This run uses the IHP SG13G2 PDK with a modified .lib file. The gates' delay, capacitance and power values were changed, so the results differ from those of the original IHP SG13G2. The other PDK files (.lef, .gds, wire RC) are unchanged.

==> src/rtl/rep_code_pkg.sv <==
// rep_code_pkg
//   Shared types and helpers for the repetition-code serial transmitter.
//   - state_t        : transmitter FSM states
//   - REP_DEFAULT    : default repetitions per data bit
//   - DATA_W_DEFAULT : default word width
//   - rep_cnt_w()    : width of a modulo-N slot counter (minimum 1 bit)
package rep_code_pkg;

    typedef enum logic {
        IDLE = 1'b0,
        SEND = 1'b1
    } state_t;

    localparam int REP_DEFAULT    = 3;
    localparam int DATA_W_DEFAULT = 8;

    // A modulo-1 counter still needs one bit so the port is never zero-width.
    function automatic int rep_cnt_w(input int modulus);
        return (modulus > 1) ? $clog2(modulus) : 1;
    endfunction

endpackage

==> src/rtl/rep_code_tx_slot_counter.sv <==
// rep_slot_counter
//   Modulo-MOD up-counter used for both the repetition slot and the bit index.
//   Ports:
//     clk      in   rising-edge clock
//     rst      in   synchronous active-high reset, count -> 0
//     clear    in   synchronous clear, count -> 0 (wins over advance)
//     advance  in   step the counter by one
//     count    out  current count, 0 .. MOD-1
//     terminal out  count == MOD-1 while advancing (wrap event)
module rep_slot_counter
    import rep_code_pkg::*;
#(
    parameter int MOD = REP_DEFAULT,
    parameter int W   = rep_cnt_w(MOD)
) (
    input  logic         clk,
    input  logic         rst,
    input  logic         clear,
    input  logic         advance,
    output logic [W-1:0] count,
    output logic         terminal
);

    localparam logic [W-1:0] LAST = W'(MOD - 1);

    logic [W-1:0] r_count;
    logic         w_at_last;

    assign w_at_last = (r_count == LAST);
    assign count     = r_count;
    assign terminal  = w_at_last && advance;

    // Wrapping to 0 at LAST keeps the counter from ever exceeding MOD-1.
    always_ff @(posedge clk) begin
        if (rst) begin
            r_count <= '0;
        end else if (clear) begin
            r_count <= '0;
        end else if (advance) begin
            r_count <= w_at_last ? '0 : r_count + 1'b1;
        end
    end

endmodule

==> src/rtl/rep_code_tx.sv <==
// rep_code_tx
//   Repetition-code serial transmitter. Accepts a DATA_W-bit word over a
//   valid/ready handshake and sends it LSB first, each bit repeated REP
//   consecutive accepted slots so the receiver can majority-vote per bit.
//   Ports:
//     clk          in   rising-edge clock
//     rst          in   synchronous active-high reset (aborts any frame)
//     in_valid     in   upstream word available
//     in_ready     out  word accepted this cycle when in_valid is also high
//     in_data      in   word to send, sampled on in_valid && in_ready
//     ser_valid    out  ser_out carries a coded symbol
//     out_ready    in   downstream consumes the current symbol
//     ser_out      out  coded serial symbol
//     frame_start  out  current symbol is slot 0 of bit 0
//     frame_last   out  current symbol is slot REP-1 of bit DATA_W-1
//     busy         out  a word is in flight
//
//   state | meaning
//   ------+-----------------------------------------------------------
//   IDLE  | no word held; in_ready high, serial side quiet
//   SEND  | shifting out the held word; one slot per ser_valid&&out_ready
module rep_code_tx
    import rep_code_pkg::*;
#(
    parameter int DATA_W = DATA_W_DEFAULT,
    parameter int REP    = REP_DEFAULT
) (
    input  logic              clk,
    input  logic              rst,
    input  logic              in_valid,
    output logic              in_ready,
    input  logic [DATA_W-1:0] in_data,
    output logic              ser_valid,
    input  logic              out_ready,
    output logic              ser_out,
    output logic              frame_start,
    output logic              frame_last,
    output logic              busy
);

    localparam int REP_W = rep_cnt_w(REP);
    localparam int BIT_W = rep_cnt_w(DATA_W);

    localparam logic [REP_W-1:0] REP_LAST = REP_W'(REP - 1);
    localparam logic [BIT_W-1:0] BIT_LAST = BIT_W'(DATA_W - 1);

    if ((REP < 1) || ((REP % 2) == 0)) begin : g_bad_rep
        $error("rep_code_tx: REP must be odd and >= 1");
    end
    if (DATA_W < 1) begin : g_bad_width
        $error("rep_code_tx: DATA_W must be >= 1");
    end

    state_t            r_state;
    logic [DATA_W-1:0] r_shift;

    logic              w_send;
    logic              w_slot_done;
    logic              w_accept;
    logic              w_frame_last;
    logic [REP_W-1:0]  w_rep_cnt;
    logic [BIT_W-1:0]  w_bit_cnt;
    logic              w_rep_term;
    logic              w_bit_term;

    assign w_send      = (r_state == SEND);
    assign w_slot_done = w_send && out_ready;

    assign w_frame_last = w_send && (w_bit_cnt == BIT_LAST) && (w_rep_cnt == REP_LAST);

    // Ready in the final slot only when that slot is actually completing,
    // which lets the next word load with no idle bubble on the link.
    assign in_ready = !rst && (!w_send || (w_frame_last && out_ready));
    assign w_accept = in_valid && in_ready;

    rep_slot_counter #(
        .MOD (REP),
        .W   (REP_W)
    ) u_rep_cnt (
        .clk      (clk),
        .rst      (rst),
        .clear    (w_accept),
        .advance  (w_slot_done),
        .count    (w_rep_cnt),
        .terminal (w_rep_term)
    );

    rep_slot_counter #(
        .MOD (DATA_W),
        .W   (BIT_W)
    ) u_bit_cnt (
        .clk      (clk),
        .rst      (rst),
        .clear    (w_accept),
        .advance  (w_rep_term),
        .count    (w_bit_cnt),
        .terminal (w_bit_term)
    );

    // w_bit_term fires exactly when the frame_last slot completes.
    always_ff @(posedge clk) begin
        if (rst) begin
            r_state <= IDLE;
            r_shift <= '0;
        end else if (w_accept) begin
            r_state <= SEND;
            r_shift <= in_data;
        end else begin
            if (w_rep_term) begin
                r_shift <= r_shift >> 1;
            end
            if (w_bit_term) begin
                r_state <= IDLE;
            end
        end
    end

    // All serial-side outputs come from registered state only.
    assign ser_valid   = w_send;
    assign busy        = w_send;
    assign ser_out     = w_send && r_shift[0];
    assign frame_start = w_send && (w_bit_cnt == '0) && (w_rep_cnt == '0);
    assign frame_last  = w_frame_last;

endmodule

==> config.mk <==
export PLATFORM = ihp-sg13g2
export DESIGN_NAME = rep_code_tx
export DESIGN_NICKNAME = d
export VERILOG_FILES = /design/src/rtl/rep_code_pkg.sv /design/src/rtl/rep_code_tx_slot_counter.sv /design/src/rtl/rep_code_tx.sv
export SDC_FILE = /design/constraint.sdc
export NUM_CORES = 1
export LEC_CHECK = 0
export ABC_AREA = 1
export BUFFER_PORTS_ARGS = -buffer_cell sg13g2_buf_2
export CAP_MARGIN = 0
export CORE_MARGIN = 20
export CORE_UTILIZATION = 30
export CTS_CLUSTER_SIZE = 6
export DETAILED_ROUTE_END_ITERATION = 10
export GPL_ROUTABILITY_DRIVEN = 1
export LIB_FILES = /design/modified/sg13g2_stdcell_typ_1p20V_25C.lib
export PLACE_DENSITY_LB_ADDON = 0.1
export SYNTH_ARGS = -nofsm -noshare
export SYNTH_HDL_FRONTEND = slang
export SYNTH_SLANG_ARGS = --single-unit
==> constraint.sdc <==
create_clock -name clk -period 0.8 [get_ports clk]
set_input_delay 0.12 -clock clk [delete_from_list [all_inputs] [get_ports clk]]
set_output_delay 0.12 -clock clk [all_outputs]
set_load 0.05 [all_outputs]
==> ihp-sg13g2_excerpts/config.mk <==
# From ihp-sg13g2/config.mk (excerpt)
# The design's config.mk overrides what is set with ?=.
export DONT_USE_CELLS += \
sg13g2_lgcp_1 \
sg13g2_sighold \
sg13g2_slgcp_1 \
sg13g2_dfrbp_2
export IO_PLACER_V ?= Metal2
export IO_PLACER_H ?= Metal3
export CORE_MARGIN ?= 17.5
export PLACE_DENSITY ?= 0.65
export MIN_ROUTING_LAYER    ?= Metal2
export MAX_ROUTING_LAYER    ?= Metal5
==> ihp-sg13g2_excerpts/tech.lef <==
# From ihp-sg13g2/lef/sg13g2_tech.lef (excerpt)
LAYER Metal2
  TYPE ROUTING ;
  DIRECTION VERTICAL ;
  PITCH 0.48 ;
  WIDTH 0.20 ;
END Metal2
LAYER Metal3
  TYPE ROUTING ;
  DIRECTION HORIZONTAL ;
  PITCH 0.42 ;
  WIDTH 0.20 ;
END Metal3
LAYER Metal4
  TYPE ROUTING ;
  DIRECTION VERTICAL ;
  PITCH 0.48 ;
  WIDTH 0.20 ;
END Metal4
LAYER Metal5
  TYPE ROUTING ;
  DIRECTION HORIZONTAL ;
  PITCH 0.42 ;
  WIDTH 0.20 ;
END Metal5
# From ihp-sg13g2/lef/sg13g2_stdcell.lef (excerpt)
SITE CoreSite
  CLASS CORE ;
  SIZE 0.48 BY 3.78 ;
END CoreSite
==> ihp-sg13g2_excerpts/setRC.tcl <==
# From ihp-sg13g2/setRC.tcl (excerpt)
# Resistance in kohm and capacitance in pF, per um of wire. Final timing uses extracted values instead.
set_layer_rc -layer Metal2 -resistance 2.53519E-03 -capacitance 1.69121E-04
set_layer_rc -layer Metal3 -resistance 1.54329E-03 -capacitance 1.82832E-04
set_layer_rc -layer Metal4 -resistance 6.31424E-04 -capacitance 1.66454E-04
set_layer_rc -layer Metal5 -resistance 6.84051E-04 -capacitance 8.57431E-05
set_wire_rc -signal -resistance 2.07259E-03 -capacitance 1.73072E-04
set_wire_rc -clock -resistance 2.48603E-03 -capacitance 1.44812E-04
==> ihp-sg13g2_excerpts/modified/cells.lib <==
/* Modified .lib (not the original IHP SG13G2 values) */
/* An excerpt, not the whole library; the values are the modified ones that the flow read. Cells:
   for some kinds of gate, the type with the most instances after synthesis. Some cells of the worst
   setup path after layout are included. Delay tables are given for some arcs of that path, cut to
   the rows and columns near its slews and loads. Further tables are examples, with their first few
   index points only. Other cells, attributes and tables are omitted. */
/* /design/modified/sg13g2_stdcell_typ_1p20V_25C.lib (modified) */
library (sg13g2_stdcell_typ_1p20V_25C) {
  delay_model : table_lookup;
  capacitive_load_unit (1,pf);
  leakage_power_unit : "1pW";
  time_unit : "1ns";
  voltage_unit : "1V";
  nom_voltage : 1.2;
  power_lut_template (POWER_7x7ds1) {
    variable_1 : input_transition_time;
    variable_2 : total_output_net_capacitance;
  }
  lu_table_template (TIMING_DELAY_7x7ds1) {
    variable_1 : input_net_transition;
    variable_2 : total_output_net_capacitance;
  }
  power_lut_template (passive_POWER_7x1ds1) {
    variable_1 : input_transition_time;
  }
  cell (sg13g2_buf_1) {
    area : 7.2576;
    cell_leakage_power : 80.5314;
    pin (X) {
      direction : "output";
      function : "A";
      max_capacitance : 0.3;
      timing () {
        related_pin : "A";
        timing_sense : positive_unate;
        timing_type : combinational;
        cell_rise (TIMING_DELAY_7x7ds1) {
          index_1 ("0.0186, 0.0966");
          index_2 ("0.0234, 0.039");
          values ( \
            "0.0657295, 0.0905679", \
            "0.08506, 0.109939" \
          );
        }
      }
    }
    pin (A) {
      direction : "input";
      capacitance : 0.00221812;
      rise_capacitance : 0.00224688;
      fall_capacitance : 0.00218937;
    }
  }
  cell (sg13g2_buf_2) {
    area : 9.072;
    pin (X) {
      direction : "output";
      function : "A";
      max_capacitance : 0.6;
      timing () {
        related_pin : "A";
        timing_sense : positive_unate;
        timing_type : combinational;
        cell_rise (TIMING_DELAY_7x7ds1) {
          index_1 ("0.0186, 0.0966");
          index_2 ("0.0468, 0.078");
          values ( \
            "0.0719351, 0.0968812", \
            "0.0938921, 0.118811" \
          );
        }
      }
    }
    pin (A) {
      direction : "input";
      capacitance : 0.00256687;
      rise_capacitance : 0.00260974;
      fall_capacitance : 0.00252401;
    }
  }
  cell (sg13g2_dfrbpq_1) {
    area : 48.9888;
    cell_leakage_power : 331.835;
    pin (Q) {
      direction : "output";
      function : "IQ";
      max_capacitance : 0.3;
      timing () {
        related_pin : "CLK";
        timing_sense : non_unate;
        timing_type : rising_edge;
        cell_rise (TIMING_DELAY_7x7ds1) {
          index_1 ("0.0186, 0.0966");
          index_2 ("0.001, 0.0234, 0.039");
          values ( \
            "0.128176, 0.181676, 0.217195", \
            "0.158984, 0.212956, 0.24857" \
          );
        }
      }
    }
    pin (CLK) {
      direction : "input";
      capacitance : 0.00249271;
      rise_capacitance : 0.00267242;
      fall_capacitance : 0.00228306;
      internal_power () {
        rise_power (passive_POWER_7x1ds1) {
          index_1 ("0.0186, 0.0966");
          values ( \
            "0.00839557, 0.00810198" \
          );
        }
      }
    }
    pin (D) {
      direction : "input";
      capacitance : 0.00127766;
      rise_capacitance : 0.00126858;
      fall_capacitance : 0.00128675;
    }
    pin (RESET_B) {
      direction : "input";
      capacitance : 0.00457799;
      rise_capacitance : 0.00458693;
      fall_capacitance : 0.00457054;
    }
    ff (IQ,IQN) {
      clear : "RESET_B'";
      clocked_on : "CLK";
      next_state : "D";
    }
  }
  cell (sg13g2_inv_1) {
    area : 5.4432;
    cell_leakage_power : 37.8019;
    pin (Y) {
      direction : "output";
      function : "!(A)";
      max_capacitance : 0.3;
      timing () {
        related_pin : "A";
        timing_sense : negative_unate;
        timing_type : combinational;
        cell_rise (TIMING_DELAY_7x7ds1) {
          index_1 ("0.0186, 0.0966, 0.174");
          index_2 ("0.001, 0.0234");
          values ( \
            "0.0121332, 0.0500892", \
            "0.0235017, 0.0751536", \
            "0.029181, 0.0950077" \
          );
        }
      }
      internal_power () {
        related_pin : "A";
        rise_power (POWER_7x7ds1) {
          index_1 ("0.0186, 0.0966, 0.174");
          index_2 ("0.001, 0.0234, 0.039");
          values ( \
            "0.000956573, 0.00123009, 0.00122633", \
            "0.00095629, 0.00107784, 0.00112613", \
            "0.00107188, 0.00104274, 0.00107192" \
          );
        }
      }
    }
    pin (A) {
      direction : "input";
      capacitance : 0.00289612;
      rise_capacitance : 0.00294839;
      fall_capacitance : 0.00284387;
    }
  }
  cell (sg13g2_nand2_1) {
    area : 7.2576;
    cell_leakage_power : 43.0602;
    pin (Y) {
      direction : "output";
      function : "!(A*B)";
      max_capacitance : 0.3;
      internal_power () {
        related_pin : "B";
        rise_power (POWER_7x7ds1) {
          index_1 ("0.0186, 0.0966, 0.174");
          index_2 ("0.001, 0.0234, 0.039");
          values ( \
            "0.00195651, 0.00210449, 0.00207974", \
            "0.0018035, 0.00196796, 0.00197317", \
            "0.00192019, 0.0019061, 0.00194332" \
          );
        }
      }
    }
    pin (A) {
      direction : "input";
      capacitance : 0.00242418;
      rise_capacitance : 0.00245922;
      fall_capacitance : 0.00238914;
    }
    pin (B) {
      direction : "input";
      capacitance : 0.00250162;
      rise_capacitance : 0.00260067;
      fall_capacitance : 0.00240257;
    }
  }
  cell (sg13g2_nand3_1) {
    area : 9.072;
    pin (Y) {
      direction : "output";
      function : "!(A*B*C)";
      max_capacitance : 0.3;
      timing () {
        related_pin : "C";
        timing_sense : negative_unate;
        timing_type : combinational;
        cell_fall (TIMING_DELAY_7x7ds1) {
          index_1 ("0.0186, 0.0966, 0.174");
          index_2 ("0.001, 0.0234, 0.039");
          values ( \
            "0.0371482, 0.125133, 0.185538", \
            "0.0538804, 0.145446, 0.206174", \
            "0.0649279, 0.162619, 0.224147" \
          );
        }
      }
    }
    pin (A) {
      direction : "input";
      capacitance : 0.00241901;
      rise_capacitance : 0.00244922;
      fall_capacitance : 0.00238879;
    }
    pin (B) {
      direction : "input";
      capacitance : 0.00252797;
      rise_capacitance : 0.00261652;
      fall_capacitance : 0.00243942;
    }
    pin (C) {
      direction : "input";
      capacitance : 0.0025025;
      rise_capacitance : 0.00260421;
      fall_capacitance : 0.0024008;
    }
  }
  cell (sg13g2_nor2_2) {
    area : 10.8864;
    cell_leakage_power : 87.9063;
    pin (Y) {
      direction : "output";
      function : "!(A+B)";
      max_capacitance : 0.3;
    }
    pin (A) {
      direction : "input";
      capacitance : 0.00615152;
      rise_capacitance : 0.00610306;
      fall_capacitance : 0.00619998;
    }
    pin (B) {
      direction : "input";
      capacitance : 0.00594058;
      rise_capacitance : 0.00609619;
      fall_capacitance : 0.00578496;
    }
  }
  cell (sg13g2_nor4_2) {
    area : 21.7728;
    pin (Y) {
      direction : "output";
      function : "!(A+B+C+D)";
      max_capacitance : 0.6;
      timing () {
        related_pin : "D";
        timing_sense : negative_unate;
        timing_type : combinational;
        cell_rise (TIMING_DELAY_7x7ds1) {
          index_1 ("0.0186, 0.0966");
          index_2 ("0.001, 0.0468");
          values ( \
            "0.0554167, 0.302523", \
            "0.0770181, 0.325323" \
          );
        }
      }
    }
    pin (A) {
      direction : "input";
      capacitance : 0.00610441;
      rise_capacitance : 0.00603389;
      fall_capacitance : 0.00617492;
    }
    pin (B) {
      direction : "input";
      capacitance : 0.00606019;
      rise_capacitance : 0.0060418;
      fall_capacitance : 0.00607857;
    }
    pin (C) {
      direction : "input";
      capacitance : 0.00601238;
      rise_capacitance : 0.00604216;
      fall_capacitance : 0.00598261;
    }
    pin (D) {
      direction : "input";
      capacitance : 0.00586601;
      rise_capacitance : 0.0060618;
      fall_capacitance : 0.00567022;
    }
  }
  cell (sg13g2_o21ai_1) {
    area : 9.072;
    cell_leakage_power : 63.32;
    pin (Y) {
      direction : "output";
      function : "!((A1+A2)*B1)";
      max_capacitance : 0.3;
      timing () {
        related_pin : "A1";
        timing_sense : negative_unate;
        timing_type : combinational;
        cell_rise (TIMING_DELAY_7x7ds1) {
          index_1 ("0.0186, 0.0966, 0.174");
          index_2 ("0.001, 0.0234, 0.039");
          values ( \
            "0.05481, 0.183374, 0.271407", \
            "0.0781856, 0.209946, 0.298211", \
            "0.0933849, 0.232687, 0.321275" \
          );
        }
      }
    }
    pin (A1) {
      direction : "input";
      capacitance : 0.00333783;
      rise_capacitance : 0.00342954;
      fall_capacitance : 0.00324613;
    }
    pin (A2) {
      direction : "input";
      capacitance : 0.00330719;
      rise_capacitance : 0.00349226;
      fall_capacitance : 0.00312212;
    }
    pin (B1) {
      direction : "input";
      capacitance : 0.00317753;
      rise_capacitance : 0.00326662;
      fall_capacitance : 0.00308844;
    }
  }
  cell (sg13g2_tiehi) {
    area : 7.2576;
    cell_leakage_power : 37.1623;
    pin (L_HI) {
      direction : "output";
      function : "1";
    }
  }
  cell (sg13g2_xnor2_1) {
    area : 14.5152;
    cell_leakage_power : 85.6975;
    pin (Y) {
      direction : "output";
      function : "!(A^B)";
      max_capacitance : 0.3;
      timing () {
        related_pin : "A";
        timing_sense : non_unate;
        timing_type : combinational;
        cell_rise (TIMING_DELAY_7x7ds1) {
          index_1 ("0.0186, 0.0966, 0.174");
          index_2 ("0.001, 0.0234");
          values ( \
            "0.0456927, 0.156589", \
            "0.0688278, 0.18361", \
            "0.0831996, 0.206948" \
          );
        }
      }
    }
    pin (A) {
      direction : "input";
      capacitance : 0.00539692;
      rise_capacitance : 0.00542878;
      fall_capacitance : 0.00536506;
    }
    pin (B) {
      direction : "input";
      capacitance : 0.00488478;
      rise_capacitance : 0.00490523;
      fall_capacitance : 0.00486433;
    }
  }
}
(results with the modified .lib)
# Use of the excerpt's cells after synthesis
synth_cell_usage:
  columns: ["cell", "count", "area_um2"]
  rows:
  - ["nand2_1", 45, 326.6]
  - ["inv_1", 31, 168.7]
  - ["nand3_1", 16, 145.2]
  - ["dfrbpq_1", 14, 685.8]
  - ["o21ai_1", 3, 27.2]
  - ["buf_1", 3, 21.8]
  - ["nor2_2", 2, 21.8]
  - ["xnor2_1", 1, 14.5]
  - ["tiehi", 1, 7.3]
  - ["types not in the excerpt (8)", 17, 192.3]
  - ["all cells", 133, 1611.2]

# Cell delays on the worst setup path of the routed design
# Loads are pin plus wire capacitance. Wire resistance can move a delay away from a plain table lookup.
layout_path_start:
  path_type: "register to output"
  launch_clock_arrival_ns: 0.0952
layout_arcs:
  columns: ["cell", "pins", "edges", "input_wire_delay_ns", "in_slew_ns", "fanout", "load_cap_pF", "arc_delay_ns"]
  rows:
  - ["dfrbpq_1", "CLK to Q", "rise to rise", 0.0000, 0.0269, 2, 0.0110, 0.1553]
  - ["buf_1", "A to X", "rise to rise", 0.0001, 0.0442, 6, 0.0262, 0.0765]
  - ["nand3_1", "C to Y", "rise to fall", 0.0001, 0.0644, 1, 0.0086, 0.0777]
  - ["nor4_2", "D to Y", "fall to rise", 0.0001, 0.0607, 1, 0.0041, 0.0838]
  - ["buf_2", "A to X", "rise to rise", 0.0000, 0.0885, 1, 0.0531, 0.0959]
layout_capture:
  t_arrival_ns: 0.5857
  required_time_ns: 0.6800
  path_slack_ns: 0.0943

(results with the modified .lib)
==> reports/results.txt <==
DR WL Metal4 - 5 µm
Mapped Area - 1610 µm²
Post-DP Area - 1880 µm²
Reg2reg start - u_bit_cnt.count[1]$_SDFFE_PP0P_
Mean area per synthesized cell - 12.1 µm²
# nets final - 185
GRT overflow - 0
Pleak - 119 nW
Pre-Repair DR Iteration Count - 4
Period utilization - 88.2%
CP Class - flip-flop to output pin
Max_cap viols - 0
R2r setup slk - 0.10 ns
R2R Path End - r_shift[0]$_SDFFE_PP0P_
Post-Synthesis Cells - 133
Port Buffer Count - 17
Crit path buf inv count - 2
CTS Buffer Depth - 2
Initial antenna violation count - 0
Root Buffer - buf_4
Power Dens Cells - 612 nW/µm²
Min-Delay Startpoint - rst
Ports - 18
Antenna diodes - 0
Gpl congestion - 0.474
Post-synthesis sequential area ratio - 42.6%
WP data required - 0.68 ns
Die X - 113 µm
Final instance area - 1940 µm²
Clock transition at the registers of the reported paths - 0.03 ns
DRC - 0
Hold Path Class - input pin to flip-flop
Status - completed
Starting Density - 32.5%
Fraction of layout cells with a size suffix above 1 - 17.0%
Hold Crit Endpoint - r_shift[7]$_SDFFE_PP0P_
Fmax - 1420 MHz
Post-DP HPWL - 2380 µm
Vias in the first global route - 818
Fin. Hold Viols - 0
Slew Limit Fails - 0
Critical Path Fanout Max - 6
Critical path cell sequence - buf_1 -> nand3_1 -> nor4_2 -> buf_2
Startpoint class of the critical path - flip-flop
Core area - 4960 µm²
WL Metal3 - 1330 µm
Synth Register Bits - 14
Worst-margin pin slew - 0.0931 ns
Num CTS Buffers - 3
Slowest-stage cell, CP - dfrbpq_1
DR WL/cell - 17.2 µm
Fillcell total - 367
Max-fanout violation count - 0
WL Metal2 - 1610 µm
Synth warn - 1
Die height - 113 µm
Reg2Reg Depth - 11
Tap cell count - 0
Crit-path max cell delay - 0.16 ns
Total number of vias - 779
Period minus WS final - 0.706 ns
CP delay by family, top - buffers and inverters
Synth cell types - 17
First-pass GRT wire length - 4820 µm
Clock Latency Late Sink - 0.10 ns
Num rows - 18
Area delta synth->final - 20.2%
CTS Sinks - 14
Rel. slew slack - 96.3%
Sum Neg Setup Slack - 0 ns
Top sig layer - Metal4
Setup-failing EPs final - 0
Crit path DAT - 0.59 ns
DRT Wirelength - 2950 µm
Max Clock Skew - 0.000191 ns
Initial DRC Count - 28
Hold_buf cts - 0
Hold Path Depth - 4
RSZ-0062 raised after global routing - false
Critical path endpoint category - output pin
CTS tree - done
Post-layout util - 39.0%
H-Tree Depth - 1
Die ar. - 12800 µm²
All-Layer GR Usage - 3.46%
Detail Route Antenna Nets - 0
VDD IR-drop max - 0.00520 V
Via/cell ratio - 4.56
Largest net degree at the start of global routing - 9
sequential cells by signal (all words and copies together), names as in the netlist:
| name | cells |
|---|---|
| r_shift | 8 |
| u_bit_cnt.count | 3 |
| u_rep_cnt.count | 2 |
| busy | 1 |
synth_stat cells, drive strengths merged:
master / number / area [µm²]
nor4: 1 / 10.9
buf: 5 / 59.9
nor3: 1 / 9.07
tiehi: 1 / 7.26
o21ai: 3 / 27.2
xnor2: 1 / 14.5
nand3: 16 / 145
inv: 32 / 176
dfrbpq: 14 / 686
nand4: 7 / 76.2
nor2: 2 / 21.8
nand2: 48 / 359
nand2b: 2 / 18.1
per-layer routing:
| metal | up-vias | global-route usage, % |
|---|---|---|
| Metal1 | 474 | - |
| Metal5 | - | 0 |
| Metal4 | 0 | 0 |
| Metal2 | 303 | 8.67 |
| Metal3 | 2 | 5.55 |
worst min-delay path, cell delays in order:
cell and delay [ns]:
buf_2 0.03, inv_1 0.03, nand2_1 0.02, inv_1 0.01
report_power, final:
part / switching (mW) / internal (mW)
registers: 0.00931 / 0.748
logic: 0.102 / 0.0548
clock network: 0.140 / 0.132
cells in the final DEF (no fill, tap or decap):
cell type  Yosys  routed
nand2_2        3       3
dfrbpq_1      14      13
dfrbpq_2       0       1
buf_4          1       3
nand4_1        7       7
inv_2          1       1
nand3_1       16      16
nand2b_1       2       2
tiehi          1      14
xnor2_1        1       1
buf_1          3      10
nand2_1       45      45
inv_1         31      31
o21ai_1        3       3
nor3_2         0       1
buf_2          0      17
nor4_2         0       1
nor2_2         2       2
repair_timing:
action / 4_1_cts / 5_1_grt
resized for setup: 0 / 1
setup endpoints to repair: 0 / 4
setup buffers: 0 / 1
worst max-delay path by stage:
stage / start / to / slack [ns] / cells after the start
after floorplan: busy$_SDFFE_PP0P_ / frame_start / -0.02 / 2
after global placement: u_bit_cnt.count[0]$_SDFFE_PP0P_ / r_shift[0]$_SDFFE_PP0P_ / 0.1 / 11
after detailed placement: u_bit_cnt.count[0]$_SDFFE_PP0P_ / r_shift[0]$_SDFFE_PP0P_ / 0.08 / 11
after CTS: u_bit_cnt.count[0]$_SDFFE_PP0P_ / r_shift[0]$_SDFFE_PP0P_ / 0.07 / 11
after global routing: u_bit_cnt.count[1]$_SDFFE_PP0P_ / r_shift[1]$_SDFFE_PP0P_ / 0.01 / 11
final: busy$_SDFFE_PP0P_ / frame_start / 0.09 / 4
final cells by class:
cell class / count / area [µm²] / share of cell area [%]
multi-input cells: 81 / 700 / 36.2
tie cells: 14 / 102 / 5.25
flip-flops and latches: 14 / 688 / 35.5
repair buffers: 27 / 227 / 11.7
inverters: 32 / 176 / 9.09
clock buffers: 3 / 43.5 / 2.25
through the flow:
step,cells,setup slack (ns),power (mW),hold WS (ns)
after floorplan,146,-0.0243,0.870,0.205
after global placement,167,0.0976,0.920,0.245
after detailed placement,167,0.0835,0.922,0.244
after CTS,170,0.0669,1.20,0.144
after global routing,171,0.0133,1.25,0.156
final,171,0.0943,1.19,0.146
cell families after synthesis:
| group | count (synthesis) | share of synthesized area, % |
|---|---|---|
| other cells | 1 | 0.450 |
| compound gates | 3 | 1.69 |
| flops | 14 | 42.6 |
| buf+inv | 37 | 14.6 |
| xor+xnor | 1 | 0.901 |
| simple gates | 77 | 39.8 |
(Power assumes the default switching activity.)
